File: src/rtl/ov7670_sccb_config.sv
// OV7670 register configuration sequencer.
// Walks an external {sub_addr, value} table and emits one 3-phase SCCB write
// per entry. Two entry values are reserved: 16'hFFF0 inserts a pause of
// DELAY_CYCLES clocks (used after the COM7 soft reset), and 16'hFFFF ends the
// table. When the end marker is reached, done rises and stays high.
module ov7670_sccb_config #(
  parameter int         CLK_FREQ_HZ  = 50000000,
  parameter int         SCCB_FREQ_HZ = 100000,
  parameter logic [7:0] DEVICE_ID    = 8'h42,
  parameter int         GAP_QUARTERS = 4,
  parameter int         DELAY_CYCLES = 50000,
  parameter int         ADDR_W       = 8
) (
  input  logic              clock,
  input  logic              reset,
  input  logic              start,
  output logic [ADDR_W-1:0] rom_addr,
  input  logic [15:0]       rom_data,
  output logic              sioc,
  output logic              siod_out,
  output logic              siod_oe,
  output logic              busy,
  output logic              done
);

  // One SIOC period is four quarters. Each quarter is at least one clock.
  localparam int QUARTER_RAW = CLK_FREQ_HZ / (4 * SCCB_FREQ_HZ);
  localparam int QUARTER     = (QUARTER_RAW < 1) ? 1 : QUARTER_RAW;
  localparam int QCNT_W      = (QUARTER > 1) ? $clog2(QUARTER) : 1;
  localparam int GAP_Q       = (GAP_QUARTERS < 1) ? 1 : GAP_QUARTERS;
  localparam int PH_MAX      = (GAP_Q > 4) ? GAP_Q : 4;
  localparam int PH_W        = $clog2(PH_MAX);
  localparam int DLY_N       = (DELAY_CYCLES < 1) ? 1 : DELAY_CYCLES;
  localparam int DLY_W       = (DLY_N > 1) ? $clog2(DLY_N) : 1;

  localparam logic [QCNT_W-1:0] QCNT_LAST = QCNT_W'(QUARTER - 1);
  localparam logic [PH_W-1:0]   GAP_LAST  = PH_W'(GAP_Q - 1);
  localparam logic [DLY_W-1:0]  DLY_LAST  = DLY_W'(DLY_N - 1);

  localparam logic [15:0] ENT_END   = 16'hFFFF;
  localparam logic [15:0] ENT_DELAY = 16'hFFF0;

  typedef enum logic [3:0] {
    S_IDLE,
    S_FETCH,
    S_DECODE,
    S_START,
    S_BITS,
    S_STOP,
    S_GAP,
    S_DELAY,
    S_DONE
  } state_t;

  state_t            state_q, state_d;
  logic [QCNT_W-1:0] qcnt_q, qcnt_d;
  logic [PH_W-1:0]   ph_q, ph_d;
  logic [4:0]        bit_q, bit_d;
  logic [26:0]       shift_q, shift_d;
  logic [DLY_W-1:0]  dcnt_q, dcnt_d;
  logic [ADDR_W-1:0] addr_q, addr_d;
  logic              busy_q, busy_d;
  logic              done_q, done_d;
  logic              pend_q, pend_d;
  logic              sioc_q, sioc_d;
  logic              sda_q, sda_d;
  logic              oe_q, oe_d;
  logic              qtr_end;

  // Next-state, counters and the bus levels that go with the next state.
  always_comb begin
    state_d = state_q;
    qcnt_d  = qcnt_q;
    ph_d    = ph_q;
    bit_d   = bit_q;
    shift_d = shift_q;
    dcnt_d  = dcnt_q;
    addr_d  = addr_q;
    busy_d  = busy_q;
    done_d  = done_q;
    pend_d  = pend_q;
    qtr_end = (qcnt_q == QCNT_LAST);

    // The quarter counter only advances while the bus is being clocked.
    if (state_q == S_START || state_q == S_BITS ||
        state_q == S_STOP  || state_q == S_GAP) begin
      qcnt_d = qtr_end ? '0 : qcnt_q + QCNT_W'(1);
    end

    case (state_q)
      S_IDLE: begin
        pend_d = 1'b0;
        if (start || pend_q) begin
          done_d  = 1'b0;
          busy_d  = 1'b1;
          addr_d  = '0;
          state_d = S_FETCH;
        end
      end
      S_FETCH: begin
        state_d = S_DECODE;
      end
      S_DECODE: begin
        qcnt_d = '0;
        ph_d   = '0;
        bit_d  = '0;
        dcnt_d = '0;
        if (rom_data == ENT_END) begin
          busy_d  = 1'b0;
          done_d  = 1'b1;
          state_d = S_DONE;
        end else if (rom_data == ENT_DELAY) begin
          state_d = S_DELAY;
        end else begin
          // ACK / don't-care slots carry 0; the line is released there anyway.
          shift_d = {DEVICE_ID, 1'b0, rom_data[15:8], 1'b0, rom_data[7:0], 1'b0};
          state_d = S_START;
        end
      end
      S_START: begin
        if (qtr_end) begin
          if (ph_q == PH_W'(1)) begin
            ph_d    = '0;
            state_d = S_BITS;
          end else begin
            ph_d = ph_q + PH_W'(1);
          end
        end
      end
      S_BITS: begin
        if (qtr_end) begin
          if (ph_q == PH_W'(3)) begin
            ph_d = '0;
            if (bit_q == 5'd26) begin
              state_d = S_STOP;
            end else begin
              bit_d   = bit_q + 5'd1;
              shift_d = {shift_q[25:0], 1'b0};
            end
          end else begin
            ph_d = ph_q + PH_W'(1);
          end
        end
      end
      S_STOP: begin
        if (qtr_end) begin
          if (ph_q == PH_W'(2)) begin
            ph_d    = '0;
            state_d = S_GAP;
          end else begin
            ph_d = ph_q + PH_W'(1);
          end
        end
      end
      S_GAP: begin
        if (qtr_end) begin
          if (ph_q == GAP_LAST) begin
            ph_d    = '0;
            addr_d  = addr_q + ADDR_W'(1);
            state_d = S_FETCH;
          end else begin
            ph_d = ph_q + PH_W'(1);
          end
        end
      end
      S_DELAY: begin
        if (dcnt_q == DLY_LAST) begin
          dcnt_d  = '0;
          addr_d  = addr_q + ADDR_W'(1);
          state_d = S_FETCH;
        end else begin
          dcnt_d = dcnt_q + DLY_W'(1);
        end
      end
      S_DONE: begin
        // A start landing here is held and taken on the next clock in IDLE.
        pend_d  = start;
        state_d = S_IDLE;
      end
      default: begin
        state_d = S_IDLE;
      end
    endcase

    // Bus levels are derived from where the FSM will be, then registered.
    sioc_d = 1'b1;
    sda_d  = 1'b1;
    oe_d   = 1'b1;
    case (state_d)
      S_START: begin
        sioc_d = (ph_d == '0);
        sda_d  = 1'b0;
      end
      S_BITS: begin
        sioc_d = ph_d[1];
        oe_d   = !(bit_d == 5'd8 || bit_d == 5'd17 || bit_d == 5'd26);
        sda_d  = oe_d ? shift_d[26] : 1'b1;
      end
      S_STOP: begin
        sioc_d = (ph_d != '0);
        sda_d  = (ph_d == PH_W'(2));
      end
      default: begin
        sioc_d = 1'b1;
        sda_d  = 1'b1;
        oe_d   = 1'b1;
      end
    endcase
  end

  // Control state, counters and registered bus/status outputs.
  always_ff @(posedge clock or posedge reset) begin
    if (reset) begin
      state_q <= S_IDLE;
      qcnt_q  <= '0;
      ph_q    <= '0;
      bit_q   <= '0;
      dcnt_q  <= '0;
      addr_q  <= '0;
      busy_q  <= 1'b0;
      done_q  <= 1'b0;
      pend_q  <= 1'b0;
      sioc_q  <= 1'b1;
      sda_q   <= 1'b1;
      oe_q    <= 1'b1;
    end else begin
      state_q <= state_d;
      qcnt_q  <= qcnt_d;
      ph_q    <= ph_d;
      bit_q   <= bit_d;
      dcnt_q  <= dcnt_d;
      addr_q  <= addr_d;
      busy_q  <= busy_d;
      done_q  <= done_d;
      pend_q  <= pend_d;
      sioc_q  <= sioc_d;
      sda_q   <= sda_d;
      oe_q    <= oe_d;
    end
  end

  // Write shift register; always reloaded in DECODE before use.
  always_ff @(posedge clock) begin
    shift_q <= shift_d;
  end

  assign rom_addr = addr_q;
  assign sioc     = sioc_q;
  assign siod_out = sda_q;
  assign siod_oe  = oe_q;
  assign busy     = busy_q;
  assign done     = done_q;

endmodule

File: config.mk
export PLATFORM = asap7
export DESIGN_NAME = ov7670_sccb_config
export DESIGN_NICKNAME = d
export VERILOG_FILES = /design/src/rtl/ov7670_sccb_config.sv
export SDC_FILE = /design/constraint.sdc
export NUM_CORES = 1
export LEC_CHECK = 0
export ABC_AREA = 1
export BUFFER_PORTS_ARGS = -buffer_cell BUFx3_ASAP7_75t_R
export CORE_ASPECT_RATIO = 1.25
export CORE_MARGIN = 3
export CORE_UTILIZATION = 61
export CORNER = TC
export DETAILED_ROUTE_END_ITERATION = 6
export PLACE_DENSITY = 0.86
export SLEW_MARGIN = 10
export SYNTH_ARGS = -nofsm -noshare
export SYNTH_HDL_FRONTEND = slang
export SYNTH_SLANG_ARGS = --single-unit
File: constraint.sdc
# times in ps, capacitances in fF
create_clock -name clock -period 360 [get_ports clock]
set_input_delay 0 -clock clock [delete_from_list [all_inputs] [get_ports clock]]
set_output_delay 0 -clock clock [all_outputs]
set_load 5 [all_outputs]
Word-level counts from Yosys, hierarchy flattened. Cells that the tools add are included.

Register bits after elaboration: 75. Latch bits: 0. Bits in writable memories: 0. Memory bits (read-only): 0. Input port bits: 19. Output and inout port bits: 13. Memories kept: 0.

$add $sub $neg: 5. Multipliers: 0. Divide/modulo/power cells: 0. Magnitude comparators: 0. Equal/unequal tests: 33. Shifts and indexed selects: 0. Multiplexer cells: 52. Bitwise gates (word level): 0. Reductions and logical operators: 20.

Operators by type and width (count): $mux 27 (5); $pmux 27 s2 (1); $eq 16x16->1 const B (3); $mux 4 (12); $mux 8 (4); $pmux 16 s2 (1); $pmux 4 s8 (1); $eq 4x3->1 const B (6); $pmux 8 s3 (1); $mux 7 (3); $add 16x1->16 const B (1); $mux 16 (1); $ne 2x2->1 const B (8); $eq 5x5->1 const B (3); $mux 5 (3); $eq 4x2->1 const B (3); $mux 2 (6); $reduce_bool 2->1 (6); $pmux 5 s2 (1); $add 8x1->8 const B (1); $pmux 2 s4 (1); $add 7x1->7 const B (1); $eq 7x7->1 const B (1); $eq 2x2->1 const B (3); 20 further kinds (34).

Logic depth before layout (Yosys ltp). Gate-level depths: netlist (run 1).

Depth in word-level cells: 10. Mapped depth: 13. Mapped depth without buffers: 13.

Worst setup path after synthesis (run 1). No wires, ideal clock.

Kind: reg2reg. Start point: register qcnt_q[5]. End point: register sda_q, in the netlist siod_out. Setup time: 20.7 ps. Arrival time: 309.8 ps. Data required time: 339.3 ps. Setup slack: 29.5 ps. Stages on the path, launching flop included: 13. Path buffers: 1. Cells stage by stage: DFFASRHQNx1 > NOR2x2 > NAND2x2 > NOR2x2 > BUFx6f > AOI21x1 > NOR2x1 > OAI21x1 > NOR2x2 > NAND2x1 > OA21x2 > NOR2x2 > NAND2x2.

Word-level cells in the longest chain between the ends: 8. Elaborated cells on any way between the ends: 25. Those cells by class: eq/ne: 8; mux: 15; reduce/logical: 2.

Ends and longest elaborated chain: start, declared (line 56) `logic [QCNT_W-1:0] qcnt_q, qcnt_d;`; start signal, assigned (line 228) `qcnt_q <= qcnt_d;`; $eq 7x7->1 * (line 82) `qtr_end = (qcnt_q == QCNT_LAST);`; $mux 5 (line 131) `if (qtr_end) begin`; $pmux 5 s2 (line 90) `case (state_q)`; $eq 5x4->1 / $eq 5x5->1 (equally long branches) (line 196) `oe_d = !(bit_d == 5'd8 || bit_d == 5'd17 || bit_d == 5'd26);`; $logic_or 1x1->1 (2 in a row) (line 196); $mux 1 (line 197) `sda_d = oe_d ? shift_d[26] : 1'b1;`; $pmux 1 s3 * (line 189) `case (state_d)`; named net sda_d (line 66) `logic sda_q, sda_d;`; end signal, assigned (line 224) `sda_q <= 1'b1;`; end signal, assigned (line 237) `sda_q <= sda_d;`; end, declared (line 66).

The timed path passes the listed nets; every way through them passes the cells marked *. The select of a mux whose other input is x is not followed. A chain may end at the register's enable or synchronous reset.

Worst setup path after layout (run 1).
Start point: register state_q[2]. End point: register sda_q, in the netlist siod_out.

Elaborated cells on any way between the ends: 35. Those cells by class: eq/ne: 14; mux: 17; reduce/logical: 4.

RTL lines: start, declared (line 55) `state_t state_q, state_d;`; start signal, assigned (line 227) `state_q <= state_d;`; $mux 4 (line 134) `if (bit_q == 5'd26) begin`; $mux 4 (line 132) `if (ph_q == PH_W'(3)) begin`; $mux 4 (line 131); $pmux 4 s8 * (line 90); named net state_d[2] (line 55); $eq 4x3->1 / $eq 4x2->1 (equally long branches) (line 189); $pmux 1 s3 * (line 189); named net sda_d (line 66).

The timed path passes the listed nets; every way through them passes the cells marked *.

==> impl_metrics.py, run 1 <==
metrics = {
    "flow_run": {
        "max_cap_violations": 0,
    },
    "timing": {
        "max_freq_mhz": 2856,
        "slew_headroom_pct": 65.61,
        "fin_skew_ps": 4.278,
        "setup_tns_ps": 0,
        "setup_slack_ps": 9.809,
        "tightest_slew_ps": 110.1,
        "finalCritPeriodShare_pct": 97.28,
        "setup_viol": 0,
        "final_hold_viol_count": 0,
        "rsz0062_at_grt": "false",
        "finalMaxSlewViolations": 0,
        "fin_crit_ps": 350.2,
    },
    "setup_path": {
        "path_cells": "NAND2x2 -> OR2x6 -> NOR2x2 -> OAI21x1 -> NOR2x1 -> NOR2x1 -> NAND2x2 -> NAND2x1 -> OA21x2 -> NOR2x2 -> NAND2x2",
        "path_max_fanout": 7,
        "crit_path_top_delay_cell": "DFFASRHQNx1",
        "worst-path-buf-inv": 0,
        "path_common_cell": "NAND2x2",
        "cp_slowest_stage_delay_ps": 90,
        "start_kind": "flop",
        "critPathTopFamily": "simple AND/OR/NAND/NOR gates",
        "cp_data_arrival_time_ps": 398,
        "crit_path_end_kind": "flop",
        "critical_path_required_ps": 407,
        "crit_type": "flop to flop",
    },
    "logic_synthesis": {
        "avgSynthCellArea_sq_um": 0.1312,
        "synth_top_cells_by_count": "88 x INVx1, 48 x DFFASRHQNx1, 46 x NAND2x1",
        "synth.top_cell.area_share_pct": 27.62,
        "synth_seq_area_share_pct": 39.12,
        "ys_ff_latch": 74,
        "syn-instance-count": 502,
        "yosys.area.top_type": "DFFASRHQNx1",
        "syn_area_sq_um": 65.89,
        "synth_flop_cell": "DFFASRHQNx1",
        "synth_most_common_cell": "INVx1",
        "async_reset_ff_share_pct": 64.86,
        "synth_cell_types": 40,
        "synth.area.top_cells": "DFFASRHQNx1 28%, DFFHQNx1 12%, NAND2x1 6.1%",
        "ys_warn_count": 1,
    },
    "cells_and_area": {
        "multi_input_area_sq_um": 34.50,
        "areaGrowthSynthToFinish_pct": 20.12,
        "register_area_sq_um": 25.78,
        "fin_util_pct": 75.58,
        "finalNonFillerCells": 736,
        "fillers": 495,
        "drive_above_1_share_pct": 32.52,
        "nNetsFinal": 666,
        "antenna_cells": 0,
    },
    "placement": {
        "dp_cells": 669,
        "portBuffers": 31,
        "gp_congestion": 0.5666,
        "hpwl_um": 932.7,
        "place_ws_ps": 12.75,
    },
    "routing": {
        "wire_per_inst_um": 1.727,
        "first_pass_iters": 2,
        "wl_mm": 1.271,
        "vias_per_cell": 6.372,
        "ant_nets": 0,
        "vias": 4690,
        "drc": 0,
        "drt_iter0_drc": 95,
    },
    "clock_network": {
        "cts_resized": 0,
        "cts_root_buffer": "BUFx4",
        "clk_pin_slew_ps": 25,
        "cts_sinks": 74,
        "cts_tree": "built",
        "cts_max_level": 3,
        "clockBufferDepth": 2,
        "cts_made_buffers": 9,
        "clk_latency_ps": 64,
    },
    "floorplanning": {
        "fp.dieH_um": 17.62,
        "initial_utilization_pct": 62.92,
        "die-area_sq_um": 269.5,
        "num_rows": 42,
        "core_sq_um": 104.7,
        "num_io_pins": 32,
        "fp.dieW_um": 15.30,
    },
    "grt": {
        "grt_use_m2_pct": 10.99,
        "gr-total-overflow": 0,
        "grt_pass1_vias": 4476,
        "grt_max_degree": 36,
        "grt_use_total_pct": 5.851,
        "grt_pass1_wl_mm": 2.069,
        "grt_use_m4_pct": 2.727,
        "grt_busiest_layer": "M3",
        "use_m3_pct": 13.13,
    },
    "power": {
        "leakage_nw": 70.81,
        "irDropWorstVdd_mv": 2.558,
        "power_density_nw_per_um2": 4850,
    },
    "worst_hold_path": {
        "hold_class": "primary input to flop",
    },
    "status": {
        "status": "finished, final reports clean",
    },
}
where the power goes:
part	internal, mW	leakage [nW]	switching (mW)
combinational	0.0116	55.1	0.0128
sequential	0.184	13.4	0
clock	0.0823	2.37	0.0933
final cells by class:
type	instances	area share, %
multi-input cells	316	43.59
flip-flops and latches	74	32.57
well taps	84	3.095
repair buffers	98	9.930
clock buffers	11	1.805
inverters	100	5.803
clock inverters	5	0.5527
tie cells	48	2.653
registers in the layout, summed over array words and instances, names as in the netlist:
signal,flops
qcnt_q,7
shift_q,26
ph_q,2
bit_q,5
siod_out,1
pend_q,1
dcnt_q,16
rom_addr,8
siod_oe,1
state_q,4
sioc,1
done,1
busy,1
layer usage:
metal	vias up	wire length, um
M7	-	0
M6	0	0
M5	0	23
M4	28	116
M3	193	700
M2	2601	430
M1	1868	-
logic make-up after synthesis:
group / Yosys count / share of synthesized area (%)
flops: 74 / 39.12
compound gates: 112 / 19.45
buf+inv: 111 / 8.453
simple gates: 198 / 31.45
other cells: 1 / 0.06639
xor+xnor: 6 / 1.461
final timing paths:
path,to,slack [ps],startpoint,cells past startpoint
min reg2reg,rom_addr[7],56,rom_addr[7],1
min,pend_q,3,start,5
max reg2reg,siod_out,10,state_q[2],11
max in group asynchronous,qcnt_q[3],302,reset,6
min in group asynchronous,dcnt_q[15],12,reset,6
max,siod_out,10,state_q[2],11
through the flow:
step,cell area (sq um),power (mW),hold WS [ps]
2_1_floorplan,67.94,0.1987,9.096
3_3_place_gp,73.53,0.2055,16.26
3_5_place_dp,73.53,0.2057,16.15
4_1_cts,78.97,0.3832,2.110
5_1_grt,79.14,0.3934,2.394
6_report,79.14,0.3838,3.285
cells in the final DEF, fill, tap and decap left out, drive strengths merged:
master,instances
NAND2,58
OR2,4
TIEHI,48
AO21,22
INV,105
OR3,10
AO221,12
AO22,7
AOI211,1
OA211,3
AND3,22
NAND3,8
BUF,109
NOR2,57
DFFHQN,26
XOR2,6
AND4,5
AOI21,17
OAI22,1
AO32,11
AOI22,1
OR4,2
AND2,25
OA21,13
DFFASRHQN,48
OAI21,24
NOR3,7
worst reg2reg max path: cells and delay by family (launching register included):
kind             cells  stage delay, ps
AND/OR/NAND/NOR      9             188
flip-flops           1              90
AO/OA/AOI/OAI        2              56
timing repair:
| item | CTS | global route |
|---|---|---|
| setup buffers | 0 | 2 |
| endpoints found under the hold margin | 37 | 0 |
| hold buffers | 49 | 0 |
| endpoints found under the setup margin | 0 | 10 |
(Power assumes the default switching activity.)
==> inputs of run 2 (changes only) <==
- SETUP_SLACK_MARGIN: not set -> 15.0
==> impl_metrics.py, run 2 (synthesis gave the netlist of run 1 again) <==
metrics = {
    "status": {
        "status": "finished, final reports clean",
    },
    "grt": {
        "gr-total-overflow": 0,
        "use_m3_pct": 13.16,
        "grt_busiest_layer": "M3",
        "grt_use_total_pct": 5.863,
        "grt_pass1_vias": 4485,
        "grt_pass1_wl_mm": 2.074,
        "grt_use_m2_pct": 11.01,
        "grt_use_m4_pct": 2.727,
        "grt_max_degree": 36,
    },
    "floorplanning": {
        "die-area_sq_um": 269.5,
        "num_rows": 42,
        "fp.dieH_um": 17.62,
        "initial_utilization_pct": 62.92,
        "fp.dieW_um": 15.30,
        "num_io_pins": 32,
        "core_sq_um": 104.7,
    },
    "timing": {
        "fin_skew_ps": 4.396,
        "fin_crit_ps": 336.9,
        "finalMaxSlewViolations": 0,
        "final_hold_viol_count": 0,
        "max_freq_mhz": 2968,
        "slew_headroom_pct": 66.08,
        "setup_viol": 0,
        "whs_ps": 3.342,
        "setup_tns_ps": 0,
        "tightest_slew_ps": 108.6,
        "finalCritPeriodShare_pct": 93.59,
        "setup_slack_ps": 23.07,
        "rsz0062_at_grt": "true",
    },
    "placement": {
        "portBuffers": 31,
        "place_area_sq_um": 73.53,
        "gp_congestion": 0.5666,
        "place_ws_ps": 12.75,
        "dp_cells": 669,
        "hpwl_um": 932.7,
    },
    "power": {
        "clkPwrFrac_pct": 45.7,
        "internal_power_uw": 277.7,
        "irDropWorstVdd_mv": 2.551,
        "power_density_nw_per_um2": 4789,
        "p_comb_share_pct": 6.4,
        "p_switching_uw": 105.5,
        "power_frac_seq_pct": 48.0,
        "leakage_nw": 72.91,
        "swShare_pct": 27.54,
    },
    "setup_path": {
        "worst-path-buf-inv": 0,
        "path_common_cell": "NOR2x2",
        "crit_path_end_kind": "flop",
        "critical_path_required_ps": 408,
        "cp_data_arrival_time_ps": 384,
        "critPathTopFamily": "simple AND/OR/NAND/NOR gates",
        "crit_type": "flop to flop",
        "cp_slowest_stage_delay_ps": 75,
        "crit_path_top_delay_cell": "DFFASRHQNx1",
        "path_cells": "NOR2x2 -> NAND2x2 -> NOR2x2 -> NAND2x1 -> NOR2x1 -> OAI21x1 -> NOR2x2 -> NAND2x1 -> OA21x2 -> NOR2x2 -> NAND2x2",
        "path_max_fanout": 4,
        "start_kind": "flop",
    },
    "clock_network": {
        "cts_root_buffer": "BUFx4",
        "clk_pin_slew_ps": 25,
        "clockBufferDepth": 2,
        "cts_tree": "built",
        "cts_sinks": 74,
        "cts_made_buffers": 9,
        "cts_max_level": 3,
        "clk_latency_ps": 64,
    },
    "cells_and_area": {
        "final_cell_mix": "87 x INVx1, 54 x BUFx3, 50 x BUFx2",
        "largest_reg_flops": 26,
        "finalNonFillerCells": 744,
        "areaGrowthSynthToFinish_pct": 21.46,
        "regMostFlops": "shift_q",
        "antenna_cells": 0,
        "drive_above_1_share_pct": 33.48,
        "final_area_sq_um": 80.03,
        "final_common_cell": "INVx1",
        "nNetsFinal": 674,
    },
    "worst_hold_path": {
        "hold_class": "primary input to flop",
    },
    "routing": {
        "m2Wirelength_um": 420,
        "ant_nets": 0,
        "dr_wl_m4_um": 122,
        "wire_per_inst_um": 1.711,
        "first_pass_iters": 4,
        "vias_per_cell": 6.313,
        "vias": 4697,
        "drc": 0,
        "wl_mm": 1.273,
        "dr_wl_m3_um": 706,
        "drt_iter0_drc": 83,
    },
    "flow_run": {
        "max_cap_violations": 0,
    },
}
-- run 2: cell count changes in the layout (fill, tap and decap cells not counted) --
cell,previous run,this run
BUFx6f,0,2
NOR2x2,16,17
BUFx3,49,54
AND4x2,0,1
AND4x1,5,4
-- run 2: what timing repair did --
action | CTS | global route
endpoints found under the hold margin | 37 | 0
pin swaps | 0 | 3
gates resized for setup | 0 | 2
gates cloned | 0 | 1
setup endpoints to repair | 13 | 26
hold buffers | 49 | 0
setup buffers | 2 | 7
-- run 2: area by class of cell --
class                           count  area (sq um)
Inverter                          100         4.593
Clock buffer                       11         1.429
Clock inverter                      5        0.4374
Tap cell                           84         2.449
Sequential cell                    74         25.78
Tie cell                           48         2.100
Fill cell                         486         24.68
Timing Repair Buffer              105         8.588
Multi-Input combinational cell    317         34.66
-- run 2: per-stage QoR --
stage                     total power [mW]  util, %
after floorplan                     0.1987        -
after global placement              0.2055    70.22
after detailed placement            0.2057    70.22
after CTS                           0.3832    75.69
after global routing                0.3934    76.43
final                               0.3833    76.43
-- run 2: per-layer routing --
| layer | vias to the layer above | share of wire (%) |
|---|---|---|
| M1 | 1885 | - |
| M2 | 2567 | 33 |
| M3 | 218 | 55 |
| M4 | 27 | 9.6 |
| M5 | 0 | 1.9 |
| M6 | 0 | 0 |
| M7 | - | 0 |
-- run 2: worst min-delay path, delay by kind of cell --
| family | cells | cell delay, ps |
|---|---|---|
| AOI/OAI and AO/OA | 1 | 18 |
| and+or+nand+nor | 1 | 16 |
| buffers and inverters | 3 | 50 |
-- run 2: power groups by stage --
stage | clock network [mW] | logic (mW) | registers, mW
floorplan | 0 | 0.00774 | 0.191
global placement | 0 | 0.0146 | 0.191
detailed placement | 0 | 0.0148 | 0.191
CTS | 0.176 | 0.0235 | 0.184
global route | 0.184 | 0.0256 | 0.184
finish | 0.175 | 0.0244 | 0.184
-- run 2: path summary, 6_finish.rpt --
| path | depth (start not counted) | slack [ps] | from | end |
|---|---|---|---|---|
| max | 11 | 23 | qcnt_q[4] | siod_out |
| min | 5 | 3 | start | pend_q |
| max reg2reg | 11 | 23 | qcnt_q[4] | siod_out |
| min reg2reg | 1 | 56 | rom_addr[7] | rom_addr[7] |
| max in group asynchronous | 6 | 303 | reset | siod_out |
| min in group asynchronous | 6 | 12 | reset | dcnt_q[14] |
==> inputs of run 3 (changes only) <==
- CORE_UTILIZATION: 61 -> 50
- PLACE_DENSITY: 0.86 -> 0.74
==> impl_metrics.py, run 3 (synthesis gave the netlist of run 1 again) <==
metrics = {
    "power": {
        "swShare_pct": 25.17,
        "clkPwrFrac_pct": 44.4,
        "power_density_nw_per_um2": 4637,
        "irDropWorstVdd_mv": 1.919,
        "p_switching_uw": 94.16,
        "leakage_nw": 73.79,
        "p_comb_share_pct": 6.4,
        "power_frac_seq_pct": 49.2,
        "internal_power_uw": 279.9,
    },
    "floorplanning": {
        "core_sq_um": 126.8,
        "fp.dieH_um": 18.83,
        "initial_utilization_pct": 51.98,
        "die-area_sq_um": 306.4,
        "num_io_pins": 32,
        "fp.dieW_um": 16.27,
        "num_rows": 46,
    },
    "timing": {
        "rsz0062_at_grt": "false",
        "setup_viol": 0,
        "whs_ps": 4.759,
        "finalCritPeriodShare_pct": 93.64,
        "finalMaxSlewViolations": 0,
        "slew_headroom_pct": 64.22,
        "final_hold_viol_count": 0,
        "tightest_slew_ps": 114.5,
        "fin_skew_ps": 5.132,
        "max_freq_mhz": 2966,
        "setup_tns_ps": 0,
        "fin_crit_ps": 337.1,
    },
    "grt": {
        "grt_busiest_layer": "M3",
        "grt_use_total_pct": 4.864,
        "use_m3_pct": 10.80,
        "grt_max_degree": 35,
        "grt_pass1_wl_mm": 1.991,
        "grt_pass1_vias": 4485,
        "grt_use_m4_pct": 2.220,
        "grt_use_m2_pct": 9.040,
        "gr-total-overflow": 0,
    },
    "cells_and_area": {
        "nNetsFinal": 677,
        "drive_above_1_share_pct": 34.24,
        "final_common_cell": "INVx1",
        "final_cell_mix": "87 x INVx1, 55 x BUFx3, 51 x BUFx2",
        "fin_util_pct": 63.65,
        "largest_reg_flops": 26,
        "antenna_cells": 0,
        "areaGrowthSynthToFinish_pct": 22.46,
        "regMostFlops": "shift_q",
        "fillers": 652,
        "final_area_sq_um": 80.69,
    },
    "placement": {
        "hpwl_um": 937.8,
        "place_area_sq_um": 73.67,
        "portBuffers": 31,
        "gp_congestion": 0.5659,
    },
    "setup_path": {
        "path_cells": "NAND2x2 -> OR2x6 -> NOR2x2 -> OAI21x1 -> NOR2x1 -> NOR2x1 -> NAND2x2 -> NAND2x1 -> OA21x2 -> NOR2x2 -> NAND2x2",
        "cp_data_arrival_time_ps": 383,
        "critical_path_required_ps": 406,
        "crit_path_top_delay_cell": "DFFASRHQNx1",
        "cp_slowest_stage_delay_ps": 83,
        "crit_path_end_kind": "flop",
        "start_kind": "flop",
        "r2r_slack_ps": 23,
        "crit_type": "flop to flop",
        "path_common_cell": "NAND2x2",
        "reg2reg_depth": 11,
        "path_max_fanout": 7,
    },
    "worst_hold_path": {
        "holdPathStages": 5,
        "hold_class": "primary input to flop",
    },
    "routing": {
        "drt_iter0_drc": 123,
        "vias": 4597,
        "wire_per_inst_um": 1.638,
        "wl_mm": 1.237,
        "vias_per_cell": 6.089,
        "first_pass_iters": 3,
        "drc": 0,
        "ant_nets": 0,
    },
    "clock_network": {
        "cts_root_buffer": "BUFx4",
        "cts_sinks": 74,
        "cts_max_level": 3,
        "cts_made_buffers": 9,
        "cts_tree": "built",
        "clk_pin_slew_ps": 22,
        "clk_latency_ps": 65,
        "clockBufferDepth": 2,
    },
    "status": {
        "status": "finished, final reports clean",
    },
    "flow_run": {
        "max_cap_violations": 0,
    },
}
[run 3: cell count changes in the layout (fill, tap and decap cells not counted), sizes merged]
cell	before	now
NOR2	58	59
INV	105	101
BUF	116	122
[run 3: worst max-delay path, delay by kind of cell (launching register included)]
family / cells / cell delay, ps
DFF: 1 / 83
AOI/OAI and AO/OA: 2 / 56
and+or+nand+nor: 9 / 178
[run 3: power by group through the flow]
stage | registers (mW) | clock network [mW] | logic [mW]
after floorplan | 0.191 | 0 | 0.00774
after global placement | 0.191 | 0 | 0.0147
after detailed placement | 0.191 | 0 | 0.0148
after CTS | 0.184 | 0.168 | 0.0236
after global routing | 0.184 | 0.176 | 0.0255
final | 0.184 | 0.166 | 0.0240
[run 3: final cells by class]
type	instances	area, sq um	share of cell area [%]
clock buffer	15	1.691	2.096
clock inverter	1	0.07290	0.09035
inverter	100	4.607	5.710
multi-input combinational	318	34.93	43.30
sequential	74	25.78	31.95
tap	92	2.683	3.325
tie	48	2.100	2.602
timing repair buffer	107	8.821	10.93
[run 3: final timing paths]
check | start | to
min in group asynchronous | reset | dcnt_q[6]
max in group asynchronous | reset | sioc
max reg2reg | state_q[3] | sioc
min | start | pend_q
min reg2reg | rom_addr[7] | rom_addr[7]
max | state_q[3] | sioc
[run 3: routing by layer]
layer	part of all wire (%)	routed length [um]	vias to the layer above
M2	34	426	2511
M1	-	-	1892
M7	0	0	-
M5	2.0	25	0
M6	0	0	0
M3	55	675	173
M4	8.8	109	21
[run 3: through the flow]
stage / power, mW / setup WS [ps] / instances
2_1_floorplan: 0.1987 / 29.48 / 549
3_3_place_gp: 0.2056 / 15.86 / 676
3_5_place_dp: 0.2057 / 4.277 / 676
4_1_cts: 0.3753 / 12.57 / 743
5_1_grt: 0.3855 / 13.28 / 755
6_report: 0.3741 / 22.89 / 755
[run 3: what timing repair did]
action,4_1_cts,5_1_grt
hold endpoints to repair,35,0
hold buffers,49,0
setup buffers,2,10
pin swaps,0,9
gates cloned,0,2
setup endpoints to repair,27,30
gates resized for setup,0,7
